`config.mk`:
```
export PLATFORM = asap7
export DESIGN_NAME = core_readout_packer
export DESIGN_NICKNAME = d
export VERILOG_FILES = /design/src/rtl/neurram_pkg.sv /design/src/rtl/sync_fifo32.sv /design/src/rtl/core_readout_packer.sv
export SDC_FILE = /design/constraint.sdc
export NUM_CORES = 1
export LEC_CHECK = 0
export BUFFER_PORTS_ARGS = -buffer_cell BUFx2_ASAP7_75t_R
export CAP_MARGIN = 20
export CORE_MARGIN = 2
export CORE_UTILIZATION = 50
export CORNER = TC
export CTS_CLUSTER_SIZE = 16
export DETAILED_ROUTE_END_ITERATION = 16
export PLACE_DENSITY = 0.82
export SYNTH_ARGS = -nofsm -noshare
export SYNTH_HDL_FRONTEND = slang
export SYNTH_HIERARCHICAL = 1
export SYNTH_MINIMUM_KEEP_SIZE = 0
export SYNTH_SLANG_ARGS = --single-unit
```
`constraint.sdc`:
```
# times in ps, capacitances in fF
create_clock -name clk -period 410 [get_ports clk]
set_input_delay 82 -clock clk [delete_from_list [all_inputs] [get_ports clk]]
set_output_delay 82 -clock clk [all_outputs]
set_load 3 [all_outputs]
```
`src/rtl/neurram_pkg.sv`:
```
// Shared definitions for the NeuRRAM core readout path.
package neurram_pkg;

  localparam int WORD_W      = 32;
  localparam int NUM_BITS_W  = 12;
  localparam int WORD_IDX_W  = 5;

  // Readout FSM state encoding.
  typedef enum logic [2:0] {
    S_IDLE  = 3'd0,
    S_WAIT  = 3'd1,
    S_SHIFT = 3'd2,
    S_PUSH  = 3'd3,
    S_DONE  = 3'd4
  } rd_state_e;

  // Return word with bit position idx replaced by b.
  function automatic logic [WORD_W-1:0] pack_bit(
    input logic [WORD_W-1:0]     word,
    input logic [WORD_IDX_W-1:0] idx,
    input logic                  b
  );
    logic [WORD_W-1:0] r;
    r      = word;
    r[idx] = b;
    return r;
  endfunction

endpackage

```
`src/rtl/sync_fifo32.sv`:
```
// Synchronous 32-bit FIFO with registered read port (latency 1).
// Pointers carry one extra wrap bit to distinguish full from empty.
module sync_fifo32
  import neurram_pkg::*;
#(
  parameter int DEPTH = 16
) (
  input  logic              clk,
  input  logic              rst,
  input  logic              wr_en,
  input  logic [WORD_W-1:0] din,
  output logic              full,
  input  logic              rd_en,
  output logic [WORD_W-1:0] dout,
  output logic              empty,
  output logic              valid
);

  localparam int AW = $clog2(DEPTH);

  logic [AW:0]       wptr_q, wptr_d;
  logic [AW:0]       rptr_q, rptr_d;
  logic [WORD_W-1:0] mem_q [DEPTH];
  logic [WORD_W-1:0] dout_q, dout_d;
  logic              valid_q, valid_d;
  logic              wr_ok_s;
  logic              rd_ok_s;

  assign empty   = (wptr_q == rptr_q);
  assign full    = (wptr_q[AW] != rptr_q[AW]) && (wptr_q[AW-1:0] == rptr_q[AW-1:0]);
  assign wr_ok_s = wr_en & ~full;
  assign rd_ok_s = rd_en & ~empty;
  assign dout    = dout_q;
  assign valid   = valid_q;

  // Next pointer and read-port values.
  always_comb begin
    wptr_d  = wptr_q;
    rptr_d  = rptr_q;
    dout_d  = dout_q;
    valid_d = 1'b0;
    if (wr_ok_s) begin
      wptr_d = wptr_q + {{AW{1'b0}}, 1'b1};
    end else begin
      wptr_d = wptr_q;
    end
    if (rd_ok_s) begin
      rptr_d  = rptr_q + {{AW{1'b0}}, 1'b1};
      dout_d  = mem_q[rptr_q[AW-1:0]];
      valid_d = 1'b1;
    end else begin
      rptr_d  = rptr_q;
      dout_d  = dout_q;
      valid_d = 1'b0;
    end
  end

  // Pointer and read-port registers with synchronous active-low reset.
  always_ff @(posedge clk) begin
    if (!rst) begin
      wptr_q  <= '0;
      rptr_q  <= '0;
      dout_q  <= '0;
      valid_q <= 1'b0;
    end else begin
      wptr_q  <= wptr_d;
      rptr_q  <= rptr_d;
      dout_q  <= dout_d;
      valid_q <= valid_d;
    end
  end

  // Storage array; contents are discarded logically by the pointer reset.
  always_ff @(posedge clk) begin
    if (wr_ok_s) begin
      mem_q[wptr_q[AW-1:0]] <= din;
    end
  end

endmodule

```
`src/rtl/core_readout_packer.sv`:
```
// Per-core readout stage: strobes the core's serial output register,
// packs bits LSB-first into 32-bit words and queues them in a FIFO that
// the pipe-out arbiter drains through a standard read interface.
module core_readout_packer
  import neurram_pkg::*;
#(
  parameter int DEPTH     = 16,
  parameter int SHIFT_DIV = 4
) (
  input  logic                  clk,
  input  logic                  rst,
  input  logic                  start,
  input  logic [NUM_BITS_W-1:0] num_bits,
  output logic                  busy,
  output logic                  done,
  output logic                  so_shift,
  input  logic                  so_data,
  input  logic                  rd_en,
  output logic [WORD_W-1:0]     dout,
  output logic                  empty,
  output logic                  valid
);

  localparam int               DIV_W    = (SHIFT_DIV > 1) ? $clog2(SHIFT_DIV) : 1;
  localparam logic [DIV_W-1:0] DIV_LAST = DIV_W'(SHIFT_DIV - 1);

  rd_state_e             state_q, state_d;
  logic [DIV_W-1:0]      div_q, div_d;
  logic [NUM_BITS_W-1:0] bitcnt_q, bitcnt_d;
  logic [NUM_BITS_W-1:0] nbits_q, nbits_d;
  logic [WORD_W-1:0]     shreg_q, shreg_d;
  logic                  busy_q, done_q, so_shift_q;
  logic                  fifo_wr_s;
  logic                  fifo_full_s;

  assign busy     = busy_q;
  assign done     = done_q;
  assign so_shift = so_shift_q;

  // Readout FSM next-state, divider, bit counter and shift register update.
  always_comb begin
    state_d   = state_q;
    div_d     = '0;
    bitcnt_d  = bitcnt_q;
    nbits_d   = nbits_q;
    shreg_d   = shreg_q;
    fifo_wr_s = 1'b0;
    case (state_q)
      S_IDLE: begin
        if (start) begin
          if (num_bits == {NUM_BITS_W{1'b0}}) begin
            state_d = S_DONE;
          end else begin
            nbits_d  = num_bits;
            bitcnt_d = '0;
            shreg_d  = '0;
            state_d  = S_WAIT;
          end
        end else begin
          state_d = S_IDLE;
        end
      end
      S_WAIT: begin
        if (div_q == DIV_LAST) begin
          state_d = S_SHIFT;
        end else begin
          div_d = div_q + {{(DIV_W-1){1'b0}}, 1'b1};
        end
      end
      S_SHIFT: begin
        // Entry to SHIFT only follows a push or a non-full register, so
        // the shift register always has room for this bit.
        shreg_d  = pack_bit(shreg_q, bitcnt_q[WORD_IDX_W-1:0], so_data);
        bitcnt_d = bitcnt_q + {{(NUM_BITS_W-1){1'b0}}, 1'b1};
        if ((bitcnt_q[WORD_IDX_W-1:0] == 5'd31) || (bitcnt_d == nbits_q)) begin
          state_d = S_PUSH;
        end else begin
          state_d = S_WAIT;
        end
      end
      S_PUSH: begin
        // A full FIFO stalls here; a same-cycle read does not unblock it.
        if (!fifo_full_s) begin
          fifo_wr_s = 1'b1;
          shreg_d   = '0;
          if (bitcnt_q == nbits_q) begin
            state_d = S_DONE;
          end else begin
            state_d = S_WAIT;
          end
        end else begin
          state_d = S_PUSH;
        end
      end
      S_DONE: begin
        state_d = S_IDLE;
      end
      default: begin
        state_d = S_IDLE;
      end
    endcase
  end

  // State, datapath and registered status outputs.
  always_ff @(posedge clk) begin
    if (!rst) begin
      state_q    <= S_IDLE;
      div_q      <= '0;
      bitcnt_q   <= '0;
      nbits_q    <= '0;
      shreg_q    <= '0;
      busy_q     <= 1'b0;
      done_q     <= 1'b0;
      so_shift_q <= 1'b0;
    end else begin
      state_q    <= state_d;
      div_q      <= div_d;
      bitcnt_q   <= bitcnt_d;
      nbits_q    <= nbits_d;
      shreg_q    <= shreg_d;
      busy_q     <= (state_d != S_IDLE);
      done_q     <= (state_q == S_DONE);
      so_shift_q <= (state_d == S_SHIFT);
    end
  end

  sync_fifo32 #(
    .DEPTH (DEPTH)
  ) u_fifo (
    .clk   (clk),
    .rst   (rst),
    .wr_en (fifo_wr_s),
    .din   (shreg_q),
    .full  (fifo_full_s),
    .rd_en (rd_en),
    .dout  (dout),
    .empty (empty),
    .valid (valid)
  );

endmodule

```
# == Yosys cells after proc, flatten, opt, wreduce, memory -nomap -nowiden ==
# Memory sizes are Yosys's and may differ from the RTL's. A register that Yosys moved wholly into a read port is not among the register bits.
# Cells that the tools add are included.
# op_classes
mul,0
n_lt_le_gt_ge,2
reduce_logical,13
n_bitwise,7
div_mod_pow,0
shifts,0
n_eq_ne,15
addsub,4
muxes,22
# op_table
op,count
$mux 32,3
$pmux 32 s3,1
$bwmux 32,1
$eq 12x12->1,2
$mux 12,2
$pmux 12 s2,1
$mux 3,5
$add 12x1->12 const B,1
$logic_not 12->1,1
$pmux 3 s4,1
$add 5x1->5 const B,2
$eq 3x2->1 const B,3
$lt 5x6->1 const B,1
$mux 1,6
$ne 2x2->1 const B,3
$reduce_and 3->1,2
$reduce_bool 3->1,2
$demux 1 s5,1
$eq 5x5->1,1
$eq 5x5->1 const B,1
$ge 5x1->1 const B,1
$not 1->1,5
$eq 4x4->1,1
$reduce_and 4->1,1
13 further kinds,15
# totals
romBits,0
out_inout_bits,37
register_bits,75
ram_bits,512
latchBits,0
in_bits,17
elab_cells,75
mem_count,1
# memory_table
name,depth,word_bits,read_ports,rd_ports_with_merged_regs,wr,line_no,source
u_fifo.mem_q,16,32,1,1,1,sync_fifo32.sv:23,logic [WORD_W-1:0] mem_q [DEPTH];

# == Logic depth before layout (Yosys ltp) ==
# Gate-level depths: netlist of run 1.
# logic_depth
ltp_word,7
mapped_depth,14
depth_no_buf,8

# == Cells and area by module ==
# Netlist of run 1, hierarchy kept.
# by_module_without_submodules
mod,area_per_inst_um2,n_inst,cells_per_inst,seq_area_each_um2
sync_fifo32,368.684,1,2804,161.838
core_readout_packer,54.340,1,459,18.662

# == Worst setup path after synthesis of run 1 ==
# Ideal clock, no wire load.
# synth_timing
path_kind,flip-flop to flip-flop
from,register u_fifo.wptr_q[0]
to,memory u_fifo.mem_q[15][19]
required_ps,392.0
setup_ps,18.0
path_slack_ps,-37.7
arrival_ps,429.6
stages_incl_launch_ff,14
path_cell_list,DFFHQNx1 BUFx4f XOR2x2 OR5x1 BUFx6f BUFx2 INVx1 NOR2x1 BUFx2 AND3x1 NAND3x1 BUFx6f BUFx3 OA21x2
# synth_via
elab_chain_len,7
# synth_lines
item,line_no,source
"start, declared",sync_fifo32.sv:21,"logic [AW:0] wptr_q, wptr_d;"
"start signal, assigned",sync_fifo32.sv:66,wptr_q <= wptr_d;
$eq 4x4->1,sync_fifo32.sv:30,assign full = (wptr_q[AW] != rptr_q[AW]) && (wptr_q[AW-1:0] == rptr_q[AW-1:0]);
$logic_and 1x1->1,sync_fifo32.sv:30,
net fifo_full_s,core_readout_packer.sv:34,logic fifo_full_s;
$mux 1,core_readout_packer.sv:83,if (!fifo_full_s) begin
$mux 1,core_readout_packer.sv:48,case (state_q)
net fifo_wr_s,core_readout_packer.sv:33,logic fifo_wr_s;
$and 1x1->1,sync_fifo32.sv:31,assign wr_ok_s = wr_en & ~full;
$mux 1,sync_fifo32.sv:75,if (wr_ok_s) begin
$mux 1 (implied by the code),sync_fifo32.sv:76,mem_q[wptr_q[AW-1:0]] <= din;
"end, declared",sync_fifo32.sv:23,
# The timed path passes the listed nets, and every way through them passes these cells.

# == Final worst setup path of run 1 ==
# layout_timing
from,register u_fifo.rptr_q[0]
to,output empty
# layout_via
elab_chain_len,1
# layout_lines
item,line_no,source
"start, declared",sync_fifo32.sv:22,"logic [AW:0] rptr_q, rptr_d;"
"start signal, assigned",sync_fifo32.sv:67,rptr_q <= rptr_d;
$eq 5x5->1,sync_fifo32.sv:29,assign empty = (wptr_q == rptr_q);
"end, declared",core_readout_packer.sv:20,"output logic empty,"
# Every way passes these cells.

==> reports/metrics.yaml, run 1 <==
run_status:
  status: "finished, final reports clean"
worst_setup_path:
  cp_cell_sequence: "XOR2x2 -> OR5x2 -> INVx1 -> BUFx2"
  reg2reg_setup_slack_ps: 14
  cp-start-kind: "register"
  reg2regPathDepth: 8
  crit_family: "flip-flops"
  critPathCaptureType: "output port"
  worstSetupStartpoint: "u_fifo/rptr_q[0]"
  arrival_ps: 316
  cp_max_fo: 7
  r2r-end: "u_fifo/mem_q[15][18]"
  crit_cells: 4
  crit_buf_inv: 2
  crit_path_top_delay_cell: "DFFHQNx3"
  rr_startpoint: "u_fifo/rptr_q[0]"
  crit_end: "empty"
  path_class: "reg -> out"
  crit_path_max_incr_delay_ps: 71
  worstPathRequired_ps: 328
timing:
  setup_viol: 0
  max_slew_margin_pct: 37.7
  worst_slew_pin_slew_ps: 199
  finalClockSkew_ps: 10.2
  fmax_mhz: 2520
  fin_crit_ps: 398
  finalCritPeriodShare_pct: 97.0
  setup_tns_ps: 0
  fin_ws_ps: 12.4
  rsz0062_at_grt: "no"
  holdWs_ps: 13.1
  hold_viol: 0
  slew_viol_final: 0
placed_design:
  gp_congestion: 0.558
  dp_hpwl_um: 5460
  place_area_um2: 421
  preCtsSetupSlack_ps: 23.3
  port_buffers: 53
pwr:
  power.density_nw_per_um2: 7430
  seqPwrFrac_pct: 55.6
  clockPowerShare_pct: 42.9
  switchingPower_uw: 667
  comb_power_share_pct: 1.5
  total_power_mw: 3.24
  internal_power_mw: 2.58
  swShare_pct: 20.6
  ir_worst_vdd_v: 0.00414
  leakagePower_nw: 450
floorplanning:
  die-area_um2: 1090
  core_um2: 838
  initial_core_util_pct: 50.5
  rows: 107
  die_w_um: 33.1
  ioPinCount: 54
  die_height_um: 33.1
global_routing:
  grt.overflow.total: 0
  grt_max_degree: 99
  grt_pass1_vias: 24836
  grtUsageTotal_pct: 9.16
  grt_first_pass_wirelength_um: 13300
final_layout:
  nets: 3181
  final_area_um2: 436
  drive_gt1_share_pct: 21.5
  antenna_cells: 0
  area_growth_pct: 3.17
drt:
  drt-vias-per-instance: 7.99
  ant_nets: 0
  drt-initial-drc-count: 730
  finalWirelength_um: 8660
  drc: 0
  firstDrtPassIters: 6
  routedWlPerCell_um: 2.51
  dr_total_vias: 27525
synthesis:
  synth_top_cell_by_area: "DFFHQNx1"
  syn_area_per_cell_um2: 0.130
  yosysSeqAreaShare_pct: 42.7
  synth_top_area_share_pct: 42.7
  ys_ff_latch: 619
  synth_cell_types: 35
  yosys_warnings: 33
  syn_nets: 3280
  synth_area_leaders: "DFFHQNx1 43%, AO21x1 11%, NAND2x1 10%, NOR2x1 8.3%, OA21x2 4.2%"
  netlist_area_um2: 423
  syn_inst: 3263
clock_tree:
  cts_setup_buffers: 0
  clkTransAtPathRegs_ps: 14
  cts_buffers: 44
  insertion_delay_ps: 99
  cts_max_level: 2
  cts_tree: "built"
  clock_path_buffers: 3
  clock-root-buffer: "BUFx8"
  numClockSinks: 619
hold_path:
  hp-class: "in -> reg"
job:
  max_cap_violations: 0
## layer usage
metal	track usage [%]	wire length, µm	part of all wire, %
M2	22.5	3350	39
M3	18.9	4200	49
M4	1.61	939	11
M5	1.31	161	1.9
M6	0	5	0.058
M7	0	0	0
## worst register-to-register path: cells and delay by family (launching register included)
kind / cells / stage delay (ps)
AND/OR/NAND/NOR: 4 / 169
flip-flops: 1 / 71
buffers and inverters: 2 / 55
AO/OA/AOI/OAI: 1 / 51
XOR/XNOR: 1 / 33
## stage by stage
stage / utilization (%) / instances
2_1_floorplan: - / 3263
3_3_place_gp: 50.3 / 3386
3_5_place_dp: 50.3 / 3386
4_1_cts: 52.1 / 3445
5_1_grt: 52.1 / 3445
6_report: 52.1 / 3445
## sequential cells by signal (all words and copies together) (netlist names), 2 cells and up
| register | count |
|---|---|
| nbits_q | 12 |
| shreg_q | 32 |
| u_fifo/wptr_q | 5 |
| u_fifo/dout | 32 |
| u_fifo/rptr_q | 5 |
| bitcnt_q | 12 |
| div_q | 2 |
| u_fifo/mem_q | 512 |
| state_q | 3 |
## layout make-up
class / count / area (µm²)
clock inverters: 2 / 0.452
repair buffers: 151 / 15.7
fillers: 3984 / 401
flip-flops and latches: 619 / 181
well taps: 268 / 7.81
multi-input cells: 2167 / 209
clock buffers: 57 / 14.8
inverters: 181 / 8.02
## synth_stat cells (all sizes together)
cell    instances
AND5            2
AO33           66
AOI221         23
XNOR2          13
XOR2           17
OA21          175
OR5             5
OR3            53
AO21          544
AO22            1
OAI21          41
AND3           52
AOI21          35
NOR3            1
OR4             9
AO32            1
NOR2          399
AND2           78
OA31           10
OA211          94
DFFHQN        619
NAND2         491
NAND3           4
BUF           296
AO221           1
INV           181
AND4           44
OR2             8
## logic make-up after synthesis
family | share of synthesized area, %
flops | 42.7
buf+inv | 7.94
simple gates | 24.1
compound gates | 24.2
xor+xnor | 1.14
## worst min path at each step
stage | from | slack (ps) | cells past startpoint | to
6_report | rd_en | 13 | 2 | u_fifo/valid
3_3_place_gp | u_fifo/mem_q[3][3] | 52 | 1 | u_fifo/mem_q[3][3]
4_1_cts | rd_en | 7 | 2 | u_fifo/valid
5_1_grt | rd_en | 7 | 2 | u_fifo/valid
2_1_floorplan | u_fifo/mem_q[3][13] | 50 | 1 | u_fifo/mem_q[3][13]
3_5_place_dp | u_fifo/mem_q[3][5] | 53 | 1 | u_fifo/mem_q[3][5]
## timing repair
action	4_1_cts	5_1_grt
setup endpoints to repair	0	1
resized for setup	0	1
hold buffers	0	0
## placed cells by master (no fill, tap or decap), types with 10 or more instances in the layout
master    synthesis  routed
AND4x1           44      44
AND3x1           52      51
NOR2x1          399     399
AO21x1          543     543
BUFx2           199      64
OA21x2          175     175
DFFHQNx1        619     616
INVx1           181     177
OR3x1            53      53
BUFx6f           41      44
AO33x2           66      66
BUFx3            46      48
OA31x2           10      10
OAI21x1          41      41
XNOR2x2          13      13
BUFx16f           0      41
NAND2x1         491     491
AOI21x1          35      35
XOR2x2           16      16
AOI221x1         23      23
AND2x2           77      77
OA211x2          94      94
## power groups by stage
stage	sequential (mW)	clock (mW)	combinational [mW]
finish	1.80	1.39	0.0495
global route	1.80	1.44	0.0517
CTS	1.80	1.39	0.0494
detailed placement	1.85	0	0.0493
global placement	1.85	0	0.0487
floorplan	1.85	0	0.0416
No activity file was read; power rests on OpenSTA's default activity.
==> run 2: changes to the inputs <==
--- a/config.mk
+++ b/config.mk
@@ -10,6 +10,7 @@
 export CORE_MARGIN = 2
 export CORE_UTILIZATION = 50
 export CORNER = TC
+export CTS_BUF_LIST = BUFx4_ASAP7_75t_R BUFx8_ASAP7_75t_R
 export CTS_CLUSTER_SIZE = 16
 export DETAILED_ROUTE_END_ITERATION = 16
 export PLACE_DENSITY = 0.82
==> run 2 against run 1 <==
Effect of this change: combinational power about the same; sequential cell count unchanged; hold slack better by 7.1 ps; clock skew down 3.4 ps; non-clock buffer count unchanged; core utilization up 0.55 points; first-iteration DRC count down 1.1%; total power up 4.2%; critical endpoint is now u_fifo/mem_q[15][18]; final cell count up 2.1%; sequential power about the same; critical path depth up 4; die area unchanged.
==> reports/metrics.yaml, run 2 (same netlist as run 1, synthesis figures left out) <==
final_layout:
  largest_reg_flops: 512  # unchanged
  mostFrequentLayoutCells: "616 x DFFHQNx1, 543 x AO21x1, 491 x NAND2x1"
  drive_gt1_share_pct: 23.2  # +1.7 points
  layout_commonest_cell: "DFFHQNx1"
  area_growth_pct: 4.27
  nets: 3211  # +0.94%
  final_util_pct: 52.7  # +0.55 points
  nFillCells: 4007  # +0.58%
  antenna_cells: 0  # unchanged
timing:
  hold_viol: 0  # unchanged
  finalClockSkew_ps: 6.79  # -3.42 ps
  worst_slew_pin_slew_ps: 202  # +2.36 ps
  fin_crit_ps: 398  # +0.461 ps
  rsz0062_at_grt: "no"
  setup_viol: 0  # unchanged
  fmax_mhz: 2510  # -0.12%
  max_slew_margin_pct: 37.0  # -0.74 points
  slew_viol_final: 0  # unchanged
  finalCritPeriodShare_pct: 97.1  # +0.11 points
  setup_tns_ps: 0  # unchanged
floorplanning:
  rows: 107  # unchanged
  die_height_um: 33.1  # unchanged
  die-area_um2: 1090  # unchanged
  core_um2: 838  # unchanged
  initial_core_util_pct: 50.5  # unchanged
  die_w_um: 33.1  # unchanged
  ioPinCount: 54  # unchanged
clock_tree:
  numClockSinks: 619  # unchanged
  post_cts_resized: 0  # unchanged
  insertion_delay_ps: 91  # -7 ps
  clock_path_buffers: 3  # unchanged
  cts_buffers: 74  # +68%
  cts_max_level: 3  # +1
  postCtsHoldBufs: 0  # unchanged
  clkTransAtPathRegs_ps: 16  # +2 ps
  cts_tree: "built"
  clock-root-buffer: "BUFx8"
  cts_setup_buffers: 0  # unchanged
global_routing:
  grt_max_degree: 99  # unchanged
  grt_first_pass_wirelength_um: 13300  # about the same
  grtUsageTotal_pct: 9.18  # +0.028 points
  grt_pass1_vias: 25045  # +0.84%
  grt.overflow.total: 0  # unchanged
drt:
  wl_m2_um: 3340  # -0.30%
  dr_wl_m3_um: 4220  # +0.29%
  finalWirelength_um: 8680  # +0.18%
  top_layer: "M5"
  wl_m4_um: 946  # +0.75%
  drt-vias-per-instance: 7.90  # -1.1%
  dr_total_vias: 27808  # +1.0%
  drc: 0  # unchanged
  ant_nets: 0  # unchanged
  routedWlPerCell_um: 2.47  # -1.9%
  drt-initial-drc-count: 722  # -1.1%
  firstDrtPassIters: 6  # unchanged
placed_design:
  gp_congestion: 0.558  # unchanged
  dp_hpwl_um: 5460  # unchanged
  port_buffers: 53  # unchanged
worst_setup_path:
  cp_max_fo: 32  # +25
  cp_cell_sequence: "XOR2x2 -> OR5x1 -> INVx2 -> NOR2x1 -> AND3x4 -> NAND3x1 -> BUFx6f -> OA21x2"
  worstPathRequired_ps: 486  # +158 ps
  crit_path_top_delay_cell: "DFFHQNx3"
  critPathCaptureType: "register"
  path_class: "reg -> reg"
  crit_path_max_incr_delay_ps: 72  # about the same
  crit_cells: 8  # +4
  crit_buf_inv: 2  # unchanged
  cp-start-kind: "register"
  crit_family: "simple AND/OR/NAND/NOR gates"
  reg2regPathDepth: 8  # unchanged
  arrival_ps: 474  # +158 ps
run_status:
  status: "finished, final reports clean"
pwr:
  seqPwrFrac_pct: 53.2  # -2.4 points
  clockPowerShare_pct: 45.3  # +2.4 points
  power.density_nw_per_um2: 7660  # +3.1%
  ir_worst_vdd_v: 0.00285  # -31%
  comb_power_share_pct: 1.5  # about the same
  internal_power_mw: 2.71  # +5.2%
  swShare_pct: 19.8  # -0.74 points
  switchingPower_uw: 670  # +0.49%
  leakagePower_nw: 453  # +0.68%
hold_path:
  holdPathStages: 2  # unchanged
  hp-class: "in -> reg"
job:
  max_cap_violations: 0  # unchanged
run 2: cell types whose count changed in the layout (fill, tap and decap cells not counted), sizes merged:
cell / delta
INV: +10
BUF: +64
CKINVDC: -1
run 2: worst paths after layout:
| kind | from | to | slack, ps |
|---|---|---|---|
| worst min-delay path | rd_en | u_fifo/valid | 20 |
| worst max-delay path | u_fifo/rptr_q[0] | u_fifo/mem_q[15][18] | 12 |
| worst min register to register | u_fifo/mem_q[3][8] | u_fifo/mem_q[3][8] | 52 |
| worst max register to register | u_fifo/rptr_q[0] | u_fifo/mem_q[15][18] | 12 |
run 2: power by group through the flow:
stage               Sequential [mW]  Combinational, mW  Clock, mW
floorplan                      1.85             0.0416          0
global placement               1.85             0.0487          0
detailed placement             1.85             0.0493          0
CTS                            1.80             0.0494       1.54
global route                   1.80             0.0517       1.60
finish                         1.80             0.0496       1.53
run 2: layout make-up:
class / instances / area (µm²) / share of cell area, %
repair buffers: 151 / 15.7 / 3.56
flip-flops and latches: 619 / 181 / 40.9
clock buffers: 121 / 19.1 / 4.34
clock inverters: 11 / 0.802 / 0.182
well taps: 268 / 7.81 / 1.77
inverters: 181 / 8.02 / 1.82
multi-input cells: 2167 / 209 / 47.4
run 2: stage by stage:
stage                     cells  hold WS (ps)  total power, mW  setup WS [ps]  area, µm²
after floorplan            3263          50.2             1.90          0.184        423
after global placement     3386          51.7             1.90           23.1        421
after detailed placement   3386          52.5             1.90           23.3        421
after CTS                  3518          12.6             3.39           9.59        441
after global routing       3518          14.7             3.44           4.01        441
final                      3518          20.2             3.38           12.0        441
run 2: routing by layer:
metal	GRT usage, %	vias up
M7	0	-
M6	0	0
M5	1.67	0
M4	1.53	186
M3	18.7	1707
M2	22.6	15109
M1	-	10806
==> run 3: changes to the inputs <==
--- a/config.mk
+++ b/config.mk
@@ -14,6 +14,7 @@
 export CTS_CLUSTER_SIZE = 16
 export DETAILED_ROUTE_END_ITERATION = 16
 export PLACE_DENSITY = 0.82
+export SETUP_SLACK_MARGIN = 40.0
 export SYNTH_ARGS = -nofsm -noshare
 export SYNTH_HDL_FRONTEND = slang
 export SYNTH_HIERARCHICAL = 1
==> run 3 against run 2 <==
Effect of this change: the flow now finishes with violations (negative setup slack); count of clock-buffer cells in the layout is 2 lower; setup slack worse by 27 ps; combinational power hardly changed; first-iteration DRC count is 4.0% lower; die area stayed put; sequential cell count stayed put; via count is 6.1% higher; sequential share of layout area is 1.4 points lower; sequential power hardly changed; clock skew is 0.61 ps higher.
==> reports/metrics.yaml, run 3 (same netlist as run 1, synthesis figures left out) <==
timing:
  finalClockSkew_ps: 7.40  # +0.607 ps
  fin_ws_ps: -15.0  # -27.0 ps
  slew_viol_final: 0  # unchanged
  rsz0062_at_grt: "yes"
  finalCritPeriodShare_pct: 104  # +6.6 points
  fin_crit_ps: 425  # +27.0 ps
  fmax_mhz: 2350  # -6.3%
  setup_viol: 10  # +10
  max_slew_margin_pct: 10.6  # -26 points
  hold_viol: 0  # unchanged
  worst_slew_pin_slew_ps: 286  # +84.4 ps
floorplanning:
  ioPinCount: 54  # unchanged
  initial_core_util_pct: 50.5  # unchanged
  core_um2: 838  # unchanged
  rows: 107  # unchanged
  die_height_um: 33.1  # unchanged
  die-area_um2: 1090  # unchanged
  die_w_um: 33.1  # unchanged
hold_path:
  holdPathStages: 2  # unchanged
  hold_end: "u_fifo/valid"
  hp-class: "in -> reg"
  min_from: "rd_en"
final_layout:
  mostFrequentLayoutCells: "615 x DFFHQNx1, 543 x AO21x1, 476 x NAND2x1"
  largest_reg_flops: 512  # unchanged
  nFillCells: 3803  # -5.1%
  multiInputGateArea_um2: 213  # +2.1%
  area_growth_pct: 7.84
  final_util_pct: 54.5  # +1.8 points
  drive_gt1_share_pct: 26.1  # +2.9 points
  nets: 3254  # +1.3%
  layout_commonest_cell: "DFFHQNx1"
  antenna_cells: 0  # unchanged
  register_area_um2: 181  # about the same
clock_tree:
  clkTransAtPathRegs_ps: 15  # about the same
  numClockSinks: 619  # unchanged
  cts_tree: "built"
  insertion_delay_ps: 92  # about the same
  clock_path_buffers: 3  # unchanged
  cts_buffers: 74  # unchanged
  cts_max_level: 3  # unchanged
  clock-root-buffer: "BUFx8"
worst_setup_path:
  crit_buf_inv: 2  # unchanged
  rr_startpoint: "u_fifo/rptr_q[1]"
  cp_cell_sequence: "BUFx16f -> AND2x4 -> BUFx6f -> AO33x2 -> OA21x2 -> OA31x2"
  r2r-end: "u_fifo/dout[18]"
  cp-start-kind: "register"
  arrival_ps: 509  # +35 ps
  reg2reg_setup_slack_ps: -15  # -27 ps
  crit_family: "compound AO/OA/AOI/OAI gates"
  cp_max_fo: 137  # +330%
  crit_path_top_delay_cell: "DFFHQNx3"
  path_class: "reg -> reg"
  worstPathRequired_ps: 494  # +8 ps
  crit_path_max_incr_delay_ps: 76  # +4 ps
  critPathCaptureType: "register"
  reg2regPathDepth: 6  # -2
pwr:
  ir_worst_vdd_v: 0.00278  # -2.4%
  power.density_nw_per_um2: 7430  # -3.1%
  leakagePower_nw: 494  # +8.9%
placed_design:
  port_buffers: 53  # unchanged
  gp_congestion: 0.577  # +3.4%
  preCtsSetupSlack_ps: 6.88  # -16.4 ps
  dp_hpwl_um: 5460  # about the same
drt:
  routedWlPerCell_um: 2.86  # +16%
  ant_nets: 0  # unchanged
  drc: 0  # unchanged
  firstDrtPassIters: 5  # -1
  dr_total_vias: 29496  # +6.1%
  finalWirelength_um: 10200  # +18%
  drt-initial-drc-count: 693  # -4.0%
  drt-vias-per-instance: 8.28  # +4.8%
global_routing:
  grt_pass1_vias: 24945  # -0.40%
  grt_first_pass_wirelength_um: 13800  # +4.0%
  grt_max_degree: 209  # +110%
  grt.overflow.total: 0  # unchanged
  grtUsageTotal_pct: 9.66  # +0.48 points
run_status:
  status: "finished with violations"
  violations: "negative setup slack"
job:
  max_cap_violations: 0  # unchanged
## run 3: cell count changes in the layout (fill, tap and decap cells not counted), moves of 8 or more
cell,change
AND2x2,-9
AND3x1,-15
AND3x2,+8
BUFx12f,+21
BUFx4f,+16
BUFx6f,-13
NAND2x1,-15
NAND2x2,+15
NOR2x1,-29
NOR2x2,+29
## run 3: worst max-delay path by stage
stage,start,end,slack (ps),cells after the start
6_report,u_fifo/rptr_q[1],u_fifo/dout[18],-15,6
2_1_floorplan,u_fifo/wptr_q[0],u_fifo/wptr_q[4],24,13
3_5_place_dp,u_fifo/rptr_q[0],u_fifo/mem_q[1][27],7,9
5_1_grt,u_fifo/rptr_q[0],u_fifo/mem_q[3][26],18,8
4_1_cts,u_fifo/rptr_q[2],u_fifo/dout[11],29,7
3_3_place_gp,u_fifo/rptr_q[0],u_fifo/dout[23],-0.6,6
## run 3: metal layers
metal	vias to the layer above	global-route usage [%]	routed length, µm
M4	215	2.53	1380
M6	0	0	0
M1	10892	-	-
M7	-	0	0
M5	0	1.52	231
M3	2354	19.4	4970
M2	16035	23.5	3620
## run 3: through the flow
stage | power (mW) | area (µm²) | hold slack [ps] | std cells | setup TNS (ps)
3_5_place_dp | 1.90 | 420 | 52.3 | 3371 | 0
6_report | 3.39 | 456 | 21.1 | 3561 | -84.9
3_3_place_gp | 1.90 | 420 | 51.7 | 3371 | -0.604
2_1_floorplan | 1.90 | 428 | 50.2 | 3263 | 0
5_1_grt | 3.45 | 456 | 14.9 | 3561 | 0
4_1_cts | 3.39 | 442 | 13.8 | 3513 | 0
## run 3: timing repair
| item | in CTS | in global routing |
|---|---|---|
| gates cloned | 6 | 35 |
| setup endpoints to repair | 417 | 471 |
| gates resized for setup | 42 | 186 |
| setup buffers | 4 | 12 |
| pin swaps | 2 | 20 |
| hold buffers | 0 | 0 |
## run 3: cell type report
cell class	instances	area share (%)
clock buffers	119	4.18
clock inverters	13	0.189
inverters	181	1.79
multi-input cells	2168	46.8
flip-flops and latches	619	39.6
well taps	268	1.71
repair buffers	193	5.75
## run 3: report_power, final
| part | leakage (nW) | internal [mW] | switching (mW) |
|---|---|---|---|
| Clock | 26.4 | 0.892 | 0.650 |
| Combinational | 335 | 0.0238 | 0.0258 |
| Sequential | 132 | 1.79 | 0.00391 |
| Total | 494 | 2.71 | 0.680 |
